`config.mk`:
```
export PLATFORM = asap7
export DESIGN_NAME = mcs4_bus_tracer
export DESIGN_NICKNAME = d
export VERILOG_FILES = /design/src/rtl/mcs4_bus_tracer.sv
export SDC_FILE = /design/constraint.sdc
export NUM_CORES = 1
export LEC_CHECK = 0
export ABC_AREA = 1
export BUFFER_PORTS_ARGS = -buffer_cell BUFx2_ASAP7_75t_R
export CAP_MARGIN = 15
export CELL_PAD_IN_SITES_DETAIL_PLACEMENT = 0
export CELL_PAD_IN_SITES_GLOBAL_PLACEMENT = 1
export CORE_MARGIN = 1
export CORE_UTILIZATION = 50
export CORNER = TC
export CTS_CLUSTER_DIAMETER = 30
export DETAILED_ROUTE_END_ITERATION = 8
export GPL_TIMING_DRIVEN = 0
export PLACE_DENSITY = 0.78
export SLEW_MARGIN = 40
export SYNTH_ARGS = -nofsm -noshare
export SYNTH_HDL_FRONTEND = slang
export SYNTH_SLANG_ARGS = --single-unit
```
`constraint.sdc`:
```
# times in ps, capacitances in fF
create_clock -name sysclk -period 382 [get_ports sysclk]
set_input_delay 38.2 -clock sysclk [delete_from_list [all_inputs] [get_ports sysclk]]
set_output_delay 38.2 -clock sysclk [all_outputs]
set_load 2 [all_outputs]
```
`src/rtl/mcs4_bus_tracer.sv`:
```
// MCS-4 bus instruction-fetch tracer.
// Follows the 8-phase cycle and queues {cmrom, addr, opr, opa} records.
module mcs4_bus_tracer #(
  parameter int DEPTH       = 4,
  parameter bit DATA_INVERT = 1'b0
) (
  input  logic        sysclk,
  input  logic        poc_n,
  input  logic        clk2,
  input  logic        sync,
  input  logic [3:0]  data,
  input  logic        cmrom,
  output logic [20:0] trace_data,
  output logic        trace_valid,
  input  logic        trace_ready,
  output logic [7:0]  overflow_cnt,
  output logic        sync_err
);

  localparam int PW = (DEPTH > 1) ? $clog2(DEPTH) : 1;
  localparam int CW = $clog2(DEPTH + 1);

  typedef enum logic [3:0] {
    S_UNSYNC, S_A1, S_A2, S_A3,
    S_M1, S_M2, S_X1, S_X2, S_X3
  } state_t;

  state_t state_q, state_d;

  logic          c2_q, c2_qq;
  logic          fall;
  logic [3:0]    nib;
  logic          err_set;
  logic          push;
  logic          pop;
  logic          full;
  logic          do_push;
  logic          drop;
  logic [11:0]   addr_q;
  logic [3:0]    opr_q;
  logic          cm_q;
  logic [20:0]   rec;
  logic [20:0]   mem_q [DEPTH];
  logic [PW-1:0] wr_ptr_q, rd_ptr_q;
  logic [CW-1:0] count_q;
  logic [7:0]    ovf_q;
  logic          err_q;

  assign fall    = c2_qq & ~c2_q;
  assign nib     = DATA_INVERT ? ~data : data;
  assign rec     = {cm_q, addr_q, opr_q, nib};
  assign full    = (count_q == CW'(DEPTH));
  assign pop     = trace_valid & trace_ready;
  assign do_push = push & (~full | pop);
  assign drop    = push & full & ~pop;

  assign trace_valid  = (count_q != '0);
  assign trace_data   = trace_valid ? mem_q[rd_ptr_q] : '0;
  assign overflow_cnt = ovf_q;
  assign sync_err     = err_q;

  // clk2 synchroniser feeding the falling-edge detector
  always_ff @(posedge sysclk or negedge poc_n) begin
    if (!poc_n) begin
      c2_q  <= 1'b0;
      c2_qq <= 1'b0;
    end else begin
      c2_q  <= clk2;
      c2_qq <= c2_q;
    end
  end

  // phase state register
  always_ff @(posedge sysclk or negedge poc_n) begin
    if (!poc_n) state_q <= S_UNSYNC;
    else        state_q <= state_d;
  end

  // phase sequencing, sync checking and push request
  always_comb begin
    state_d = state_q;
    err_set = 1'b0;
    push    = 1'b0;
    if (fall) begin
      case (state_q)
        S_UNSYNC: if (sync) state_d = S_A1;
        S_X3: begin
          state_d = sync ? S_A1 : S_UNSYNC;
          err_set = ~sync;
        end
        default: begin
          if (sync) begin
            state_d = S_A1;
            err_set = 1'b1;
          end else begin
            case (state_q)
              S_A1:    state_d = S_A2;
              S_A2:    state_d = S_A3;
              S_A3:    state_d = S_M1;
              S_M1:    state_d = S_M2;
              S_M2:    state_d = S_X1;
              S_X1:    state_d = S_X2;
              S_X2:    state_d = S_X3;
              default: state_d = S_UNSYNC;
            endcase
            push = (state_q == S_M2);
          end
        end
      endcase
    end
  end

  // partial record capture; a restart simply overwrites it
  always_ff @(posedge sysclk or negedge poc_n) begin
    if (!poc_n) begin
      addr_q <= '0;
      opr_q  <= '0;
      cm_q   <= 1'b0;
    end else if (fall) begin
      case (state_q)
        S_A1: addr_q[3:0]  <= nib;
        S_A2: addr_q[7:4]  <= nib;
        S_A3: begin
          addr_q[11:8] <= nib;
          cm_q         <= cmrom;
        end
        S_M1: opr_q <= nib;
        default: ;
      endcase
    end
  end

  // FIFO storage, written only on accepted pushes
  always_ff @(posedge sysclk) begin
    if (do_push) mem_q[wr_ptr_q] <= rec;
  end

  // FIFO pointers, occupancy, drop counter and sticky error
  always_ff @(posedge sysclk or negedge poc_n) begin
    if (!poc_n) begin
      wr_ptr_q <= '0;
      rd_ptr_q <= '0;
      count_q  <= '0;
      ovf_q    <= '0;
      err_q    <= 1'b0;
    end else begin
      if (do_push) wr_ptr_q <= wr_ptr_q + PW'(1);
      if (pop)     rd_ptr_q <= rd_ptr_q + PW'(1);
      if (do_push && !pop)      count_q <= count_q + CW'(1);
      else if (!do_push && pop) count_q <= count_q - CW'(1);
      if (drop && ovf_q != 8'hFF) ovf_q <= ovf_q + 8'd1;
      if (err_set) err_q <= 1'b1;
    end
  end

endmodule

```
==> results_dict.tcl, run 1 <==
set metrics [dict create \
    status "complete, no violations" \
    min_period_over_period 0.934 \
    min_from "sync" \
    reg2reg_slack_ps 33 \
    yosysTopAreaCellShare 0.281 \
    grt_pass1_wl_um 2800 \
    skew_ps 4.82 \
    synth.distinct_cells 33 \
    yosysMostFrequentCell "AO21x1" \
    hpwlAfterDp_um 1340 \
    insertion_delay_ps 82 \
    whs_path_depth 4 \
    totalWireLength_um 1780 \
    die_y_um 15.2 \
    rows 48 \
    vias_per_cell 7.03 \
    cp-start-kind "flop" \
    worstHoldEndpoint "state_q[0]" \
    drv_slew 0 \
    yosysWarnings 1 \
    timing.final.hold_violations 0 \
    die_w_um 15.2 \
    final_nets 740 \
    grt_use_total 0.0970 \
    max-cap-violations 0 \
    postSynthAreaPerCell_um2 0.141 \
    cts_tree "done" \
    cp.required_ps 344 \
    endpoint_kind "output port" \
    antenna_left 0 \
    r2r-start "count_q[2]" \
    final_layout_size_suffix_gt1_frac 0.217 \
    power_density_nw_per_um2 16600 \
    ys_top_cells_by_count "AO21x1, DFFHQNx1, OAI21x1" \
    initial_core_util 0.512 \
    clk_pin_slew_ps 13 \
    htree_levels 4 \
    drt_iter0_markers 106 \
    wl_m2_um 728 \
    io_buffer_count 40 \
    cts_made_buffers 17 \
    ir_drop_mv 4.66 \
    syn_inst 617 \
    finalSetupViolations 0 \
    gp_congestion 0.559 \
    worstSetupPathType "reg -> out" \
    fill_cells 940 \
    grt_max_degree 40 \
    ios 41 \
    synth_top_cell_by_area "DFFHQNx1" \
    die_area_um2 231 \
    wl_m3_um 883 \
    finalInstanceArea_um2 101 \
    reg2reg_to "count_q[2]" \
    synth-async-reset-ratio 0.317 \
    total_leakage_power_nw 86.1 \
    area_growth_pct 15.9 \
    ys_seq_area_frac 0.451 \
    insertedDiodeCount 0 \
    grt_pass1_vias 5457 \
    place_area_um2 94.5 \
    dr_wl_m4_um 124 \
    cts.path.max_buffers 2 \
    vias 5883 \
    synth_flop_cell "DFFHQNx1" \
    worst-path-max-fanout 10 \
    worstMarginPinSlew_ps 91.1 \
    grt_overflow 0 \
    rr_worst_depth 10 \
    finalSetupTns_ps 0 \
    synth_area_um2 87.1 \
    relSlewSlack 0.715 \
    drt-pass1-iter-count 3 \
    rsz0062_at_grt "no" \
    final_util 0.594 \
    ys_ff_latch 123 \
    synthTopCellsByArea "DFFHQNx1, AO21x1, DFFASRHQNx1, OAI21x1, NOR2x1" \
    drc 0 \
    cp.arrival_ps 319 \
    wl_per_cell_um 2.12 \
    fp.coreArea_um2 170 \
    hold_class "in -> reg" \
    fmax_mhz 2800 \
    clock-root-buffer "BUFx4" \
    cts.sinks 123 \
    period_needed_ps 357 \
    power_mw 1.68 \
]
## sequential cells by signal, indices dropped and copies added, names as in the netlist
name	cells
count_q	3
c2_q	1
sync_err	1
wr_ptr_q	2
cm_q	1
opr_q	4
addr_q	12
mem_q	84
state_q	4
c2_qq	1
rd_ptr_q	2
overflow_cnt	8
## through the flow
stage | hold WS [ps] | cells | setup WS [ps]
final | 6.06 | 837 | 25.3
after global routing | 2.50 | 837 | 9.60
after CTS | 2.30 | 832 | 10.8
after detailed placement | 43.9 | 791 | 32.0
after global placement | 43.8 | 791 | 35.9
after floorplan | 17.0 | 655 | 58.7
## layout by cell type, fill, tap and decap left out, types with 2 or more instances in the layout
master and instances:
AND3x1 7, NAND3x2 4, OR3x1 18, AND2x2 5, INVx1 43, BUFx10 20
XOR2x2 6, NAND2x1 11, NOR2x1 59, OAI21x1 62, NOR2x2 4, BUFx4 4
BUFx2 86, TIEHIx1 39, NAND3x1 6, AOI21x1 27, NAND2x2 5, BUFx12f 5
DFFHQNx1 84, OA21x2 3, BUFx12 2, BUFx3 5, AO21x1 177, NOR3x2 2
AOI211x1 4, INVx2 4, DFFASRHQNx1 39
## layout make-up
cell class / count / area, um^2 / share of cell area
buffer: 39 / 3.98 / 0.0394
clock buffer: 31 / 5.04 / 0.0500
inverter: 48 / 2.19 / 0.0217
multi-input combinational: 406 / 41.7 / 0.413
sequential: 123 / 39.3 / 0.389
tap: 96 / 2.80 / 0.0277
tie: 39 / 1.71 / 0.0169
timing repair buffer: 55 / 4.33 / 0.0429
## how the worst max path moves through the flow
stage                            from  cells after the start  slack (ps)             end
after floorplan            count_q[2]                     10          59      count_q[2]
after global placement     count_q[2]                     10          36      count_q[2]
after detailed placement   count_q[2]                     10          32      count_q[2]
after CTS                 rd_ptr_q[1]                      6          11  trace_data[15]
after global routing      rd_ptr_q[1]                      6          10  trace_data[18]
final                     rd_ptr_q[1]                      6          25  trace_data[12]
## power by group
group / switching, mW / internal, mW / total (mW) / leakage (nW)
Sequential: 0.0887 / 0.493 / 0.581 / 24.8
Combinational: 0.380 / 0.311 / 0.691 / 54.1
Clock: 0.144 / 0.259 / 0.403 / 7.16
Total: 0.613 / 1.06 / 1.68 / 86.1
## metal layers
metal  part of all wire  global-route usage
M2                 0.41               0.229
M3                 0.50               0.194
M4                0.070              0.0211
M5                0.023              0.0293
M6                    0                   0
M7                    0                   0
## critical path, cell delays in order (launching register included)
cell,delay (ps)
DFFASRHQNx1,79
INVx2,25
BUFx2,38
AO21x1,28
AO21x1,26
AOI21x1,13
BUFx2,24
## logic make-up after synthesis
kind of cell	count (synthesis)	share of synthesized area
simple gates	124	0.152
flops	123	0.451
compound gates	275	0.313
other cells	1	0.000502
xor+xnor	6	0.0110
fa+ha+maj	1	0.00234
buf+inv	87	0.0706
## what timing repair did
| action | 4_1_cts | 5_1_grt |
|---|---|---|
| setup buffers | 0 | 0 |
| endpoints found under the setup margin | 0 | 12 |
| gates resized for setup | 0 | 1 |
| hold endpoints to repair | 61 | 21 |
| hold buffers | 10 | 3 |
Note: power is estimated with default switching activity, not from simulation.
==> run 2: changes to the inputs <==
--- a/config.mk
+++ b/config.mk
@@ -18,3 +18,3 @@
 export GPL_TIMING_DRIVEN = 0
-export PLACE_DENSITY = 0.78
+export PLACE_DENSITY_LB_ADDON = 0.25
 export SLEW_MARGIN = 40
--- a/constraint.sdc
+++ b/constraint.sdc
@@ -4,2 +4,2 @@
 set_output_delay 38.2 -clock sysclk [all_outputs]
-set_load 2 [all_outputs]
+set_load 10 [all_outputs]
==> run 2 against run 1 <==
Compared with the run above: critical path depth unchanged; first-iteration DRC count is 19% higher; fmax decreased by 2.8%; register-to-register slack got worse by 2 ps; core utilization is 0.069 points lower; critical path type unchanged; die area unchanged; setup slack lost 10 ps; non-clock buffer count is 2 higher; highest routed layer unchanged; flip-flop and latch count stayed put; critical endpoint is now trace_data[4].
==> results_dict.tcl, run 2 (synthesized netlist as in run 1, its figures left out) <==
set metrics [dict create \
    power_density_nw_per_um2 18200 \
    cp.arrival_ps 329 \
    mostFrequentLayoutCells "AO21x1, DFFHQNx1, BUFx2" \
    drc 0 \
    drv_slew 0 \
    dr_wl_m4_um 137 \
    rr_worst_depth 10 \
    vias 5856 \
    grt_pass1_wl_um 2760 \
    max_stage_delay_ps 74 \
    cts_tree "done" \
    grt_pass1_vias 5524 \
    insertion_delay_ps 83 \
    insertedDiodeCount 0 \
    top_register "mem_q" \
    hold_class "in -> reg" \
    wl_m3_um 882 \
    path_cells "BUFx3 > BUFx2 > AO21x1 > AO21x1 > AOI21x1 > BUFx2" \
    cts.sinks 123 \
    max-cap-violations 0 \
    final_common_cell "AO21x1" \
    worstMarginPinSlew_ps 91.0 \
    vias_per_cell 6.97 \
    fill_cells 886 \
    endpoint_kind "output port" \
    finalSetupViolations 0 \
    die_w_um 15.2 \
    grt_use_total 0.0950 \
    wl_per_cell_um 2.07 \
    gp_congestion 0.567 \
    totalWireLength_um 1740 \
    cp_num_cells 6 \
    drt_iter0_markers 126 \
    largest_reg_flops 84 \
    die_y_um 15.2 \
    fp.coreArea_um2 170 \
    wl_m2_um 679 \
    final_nets 742 \
    worst-path-max-fanout 10 \
    clock-root-buffer "BUFx4" \
    cp_slowest_cell "DFFASRHQNx1" \
    total_leakage_power_nw 85.7 \
    grt_max_degree 40 \
    skew_ps 5.04 \
    htree_levels 4 \
    relSlewSlack 0.716 \
    multi_input_area_um2 41.7 \
    cts.path.max_buffers 2 \
    cp-start-kind "flop" \
    rows 48 \
    fmax_mhz 2730 \
    reg2reg_slack_ps 31 \
    timing.final.hold_violations 0 \
    cts_made_buffers 17 \
    finalInstanceArea_um2 101 \
    period_needed_ps 367 \
    path_buf_inv 3 \
    area_growth_pct 15.8 \
    rsz0062_at_grt "no" \
    status "complete, no violations" \
    ir_drop_mv 4.41 \
    die_area_um2 231 \
    ios 41 \
    place_area_um2 94.5 \
    final_layout_size_suffix_gt1_frac 0.219 \
    drt-pass1-iter-count 4 \
    hpwlAfterDp_um 1340 \
    whs_path_depth 3 \
    min_period_over_period 0.960 \
    crit_family "buffers and inverters" \
    seqCellArea_um2 39.3 \
    grt_overflow 0 \
    initial_core_util 0.512 \
    antenna_left 0 \
    cp.required_ps 344 \
    finalSetupTns_ps 0 \
    clk_pin_slew_ps 14 \
    io_buffer_count 40 \
    worstSetupPathType "reg -> out" \
]
-- run 2: cell types whose count changed in the layout (fill, tap and decap cells not counted), sizes merged --
cell / change
INV: +7
BUF: -4
-- run 2: area by class of cell --
cell class                 instances  area share
clock inverter                     7     0.00477
inverter                          48      0.0217
clock buffer                      25      0.0426
tap                               96      0.0278
timing repair buffer              57      0.0444
tie                               39      0.0169
multi-input combinational        406       0.413
sequential                       123       0.389
buffer                            39      0.0395
-- run 2: routing by layer --
metal,up-vias,share of wire,track usage
M3,284,0.51,0.196
M5,0,0.022,0.0238
M4,41,0.079,0.0282
M6,0,0,0
M2,3254,0.39,0.215
M7,-,0,0
M1,2277,-,-
-- run 2: path summary, 6_finish.rpt --
check,startpoint,to
min in group asynchronous,poc_n,opr_q[2]
setup reg to reg,state_q[2],count_q[2]
hold reg to reg,mem_q[2][15],mem_q[2][15]
setup / recovery,rd_ptr_q[1],trace_data[4]
hold / removal,data[2],addr_q[6]
max in group asynchronous,poc_n,addr_q[2]
-- run 2: report_power, final --
part           internal, mW  total (mW)  switching, mW
logic                 0.317       0.879          0.562
clock network         0.228       0.382          0.154
registers             0.492       0.579         0.0868
-- run 2: what timing repair did --
action / in CTS / in global routing
endpoints found under the setup margin: 18 / 18
gates resized for setup: 1 / 0
hold buffers: 10 / 3
endpoints found under the hold margin: 61 / 7
setup buffers: 0 / 2
-- run 2: worst min-delay path, cell delays in order --
cell and delay [ps]:
BUFx2 15, BUFx2 25, AO21x1 25
-- run 2: stage by stage --
| step | cells | total power [mW] | hold slack, ps | setup slack, ps | util |
|---|---|---|---|---|---|
| 2_1_floorplan | 655 | 1.31 | 17.0 | 47.6 | - |
| 3_3_place_gp | 791 | 1.45 | 44.3 | 36.2 | 0.556 |
| 3_5_place_dp | 791 | 1.46 | 43.9 | 32.7 | 0.556 |
| 4_1_cts | 833 | 1.84 | 2.77 | 6.10 | 0.588 |
| 5_1_grt | 840 | 1.89 | 2.18 | 3.52 | 0.593 |
| 6_report | 840 | 1.84 | 6.86 | 15.1 | 0.593 |
==> run 3: changes to the inputs <==
Settings changed: CTS_CLUSTER_SIZE set to 28, PLACE_DENSITY_LB_ADDON 0.25 to 0.1.
Clock period 382 ps to 402 ps, I/O delays scaled along.
==> run 3 against run 2 <==
Compared with the run above: critical path depth did not move; setup slack improved by 5.1 ps; global-route usage rose by 0.36 points; sequential share of layout area fell by 0.16 points; final cell count fell by 0.24%; routed wire length is 3.0% higher; highest routed layer unchanged.
==> results_dict.tcl, run 3 (synthesized netlist as in run 1, its figures left out) <==
set metrics [dict create \
    status "complete, no violations" \
    finalSetupViolations 0 \
    min_from "sync" \
    insertion_delay_ps 84 \
    r2r-start "count_q[2]" \
    die_w_um 15.2 \
    final_layout_size_suffix_gt1_frac 0.218 \
    insertedDiodeCount 0 \
    grt_max_degree 40 \
    clk_pin_slew_ps 14 \
    post-cts-setup-buffers 0 \
    reg2reg_slack_ps 55 \
    htree_levels 4 \
    drc 0 \
    gp_congestion 0.565 \
    drv_slew 0 \
    antenna_left 0 \
    stdcell_count 838 \
    endpoint_kind "output port" \
    cts_made_buffers 17 \
    ios 41 \
    grt_overflow 0 \
    cp-startpoint "rd_ptr_q[1]" \
    worst-path-max-fanout 10 \
    whs_path_depth 4 \
    rsz0062_at_grt "no" \
    die_y_um 15.2 \
    drt-pass1-iter-count 2 \
    die_area_um2 231 \
    cp.required_ps 362 \
    total_leakage_power_nw 86.5 \
    dp.cells 791 \
    cts_tree "done" \
    cts.sinks 123 \
    place_area_um2 94.5 \
    clock-root-buffer "BUFx4" \
    cp.arrival_ps 342 \
    drt_iter0_markers 116 \
    rr_worst_depth 10 \
    finalSetupTns_ps 0 \
    grt_pass1_wl_um 2800 \
    finalInstanceArea_um2 101 \
    vias 5934 \
    max-cap-violations 0 \
    top_register "mem_q" \
    area_growth_pct 16.2 \
    largest_reg_flops 84 \
    rows 48 \
    ir_drop_mv 4.29 \
    grt_use_total 0.0986 \
    worstSetupPathType "reg -> out" \
    final_common_cell "AO21x1" \
    fmax_mhz 2620 \
    io_buffer_count 40 \
    hpwlAfterDp_um 1330 \
    worstMarginPinSlew_ps 89.9 \
    wl_per_cell_um 2.14 \
    worstHoldEndpoint "state_q[0]" \
    power_density_nw_per_um2 17600 \
    relSlewSlack 0.719 \
    grt_pass1_vias 5428 \
    timing.final.hold_violations 0 \
    vias_per_cell 7.08 \
    hold_class "in -> reg" \
    cts.path.max_buffers 2 \
    fp.coreArea_um2 170 \
    totalWireLength_um 1790 \
    period_needed_ps 382 \
    final_nets 740 \
    reg2reg_to "count_q[2]" \
    min_period_over_period 0.950 \
    cp-start-kind "flop" \
    skew_ps 5.72 \
    mostFrequentLayoutCells "AO21x1, DFFHQNx1, BUFx2" \
    initial_core_util 0.512 \
]
[run 3: cell types whose count changed in the layout (fill, tap and decap cells not counted)]
cell,change
BUFx10,+2
BUFx2,+1
BUFx3,-2
BUFx4f,-5
BUFx8,+5
INVx1,-1
INVx3,-2
[run 3: area by class of cell]
class | instances | area [um^2]
tie | 39 | 1.71
multi-input combinational | 406 | 41.7
inverter | 48 | 2.19
buffer | 39 | 3.98
sequential | 123 | 39.3
clock buffer | 28 | 5.07
tap | 96 | 2.80
clock inverter | 4 | 0.292
fill | 889 | 68.8
timing repair buffer | 55 | 4.30
[run 3: timing repair]
action / CTS / global route
setup endpoints to repair: 0 / 18
resized for setup: 0 / 1
endpoints found under the hold margin: 61 / 8
hold buffers: 10 / 3
[run 3: metal layers]
layer / vias up / wire [um] / GRT usage
M1: 2274 / - / -
M2: 3293 / 703 / 0.234
M3: 330 / 886 / 0.193
M4: 37 / 168 / 0.0314
M5: 0 / 31 / 0.0236
M6: 0 / 0 / 0
M7: - / 0 / 0
[run 3: report_power, final]
| group | total [mW] | internal [mW] | switching (mW) | leakage (nW) |
|---|---|---|---|---|
| clock network | 0.402 | 0.256 | 0.146 | 7.66 |
| registers | 0.552 | 0.468 | 0.0845 | 24.8 |
| logic | 0.830 | 0.297 | 0.532 | 54.1 |
[run 3: stage by stage]
step / worst slack (ps) / hold slack (ps) / util / power, mW
floorplan: 67.6 / 19.0 / - / 1.24
global route: 3.16 / 1.97 / 0.596 / 1.84
detailed placement: 50.8 / 45.8 / 0.556 / 1.39
finish: 20.2 / 4.97 / 0.596 / 1.78
global placement: 56.8 / 45.8 / 0.556 / 1.38
CTS: 8.70 / 2.71 / 0.592 / 1.79
[run 3: critical path, stage by stage, from the launching register on]
cell	delay, ps
DFFASRHQNx1	80
INVx2	26
BUFx2	39
AO21x1	30
AO21x1	26
AOI21x1	12
BUFx2	41
[run 3: how the worst max path moves through the flow]
| stage | end | slack, ps | cells after the start |
|---|---|---|---|
| after CTS | trace_data[18] | 9 | 6 |
| after global routing | trace_data[18] | 3 | 6 |
| after global placement | count_q[2] | 57 | 10 |
| after detailed placement | count_q[2] | 51 | 10 |
| final | trace_data[17] | 20 | 6 |
| after floorplan | count_q[2] | 68 | 10 |
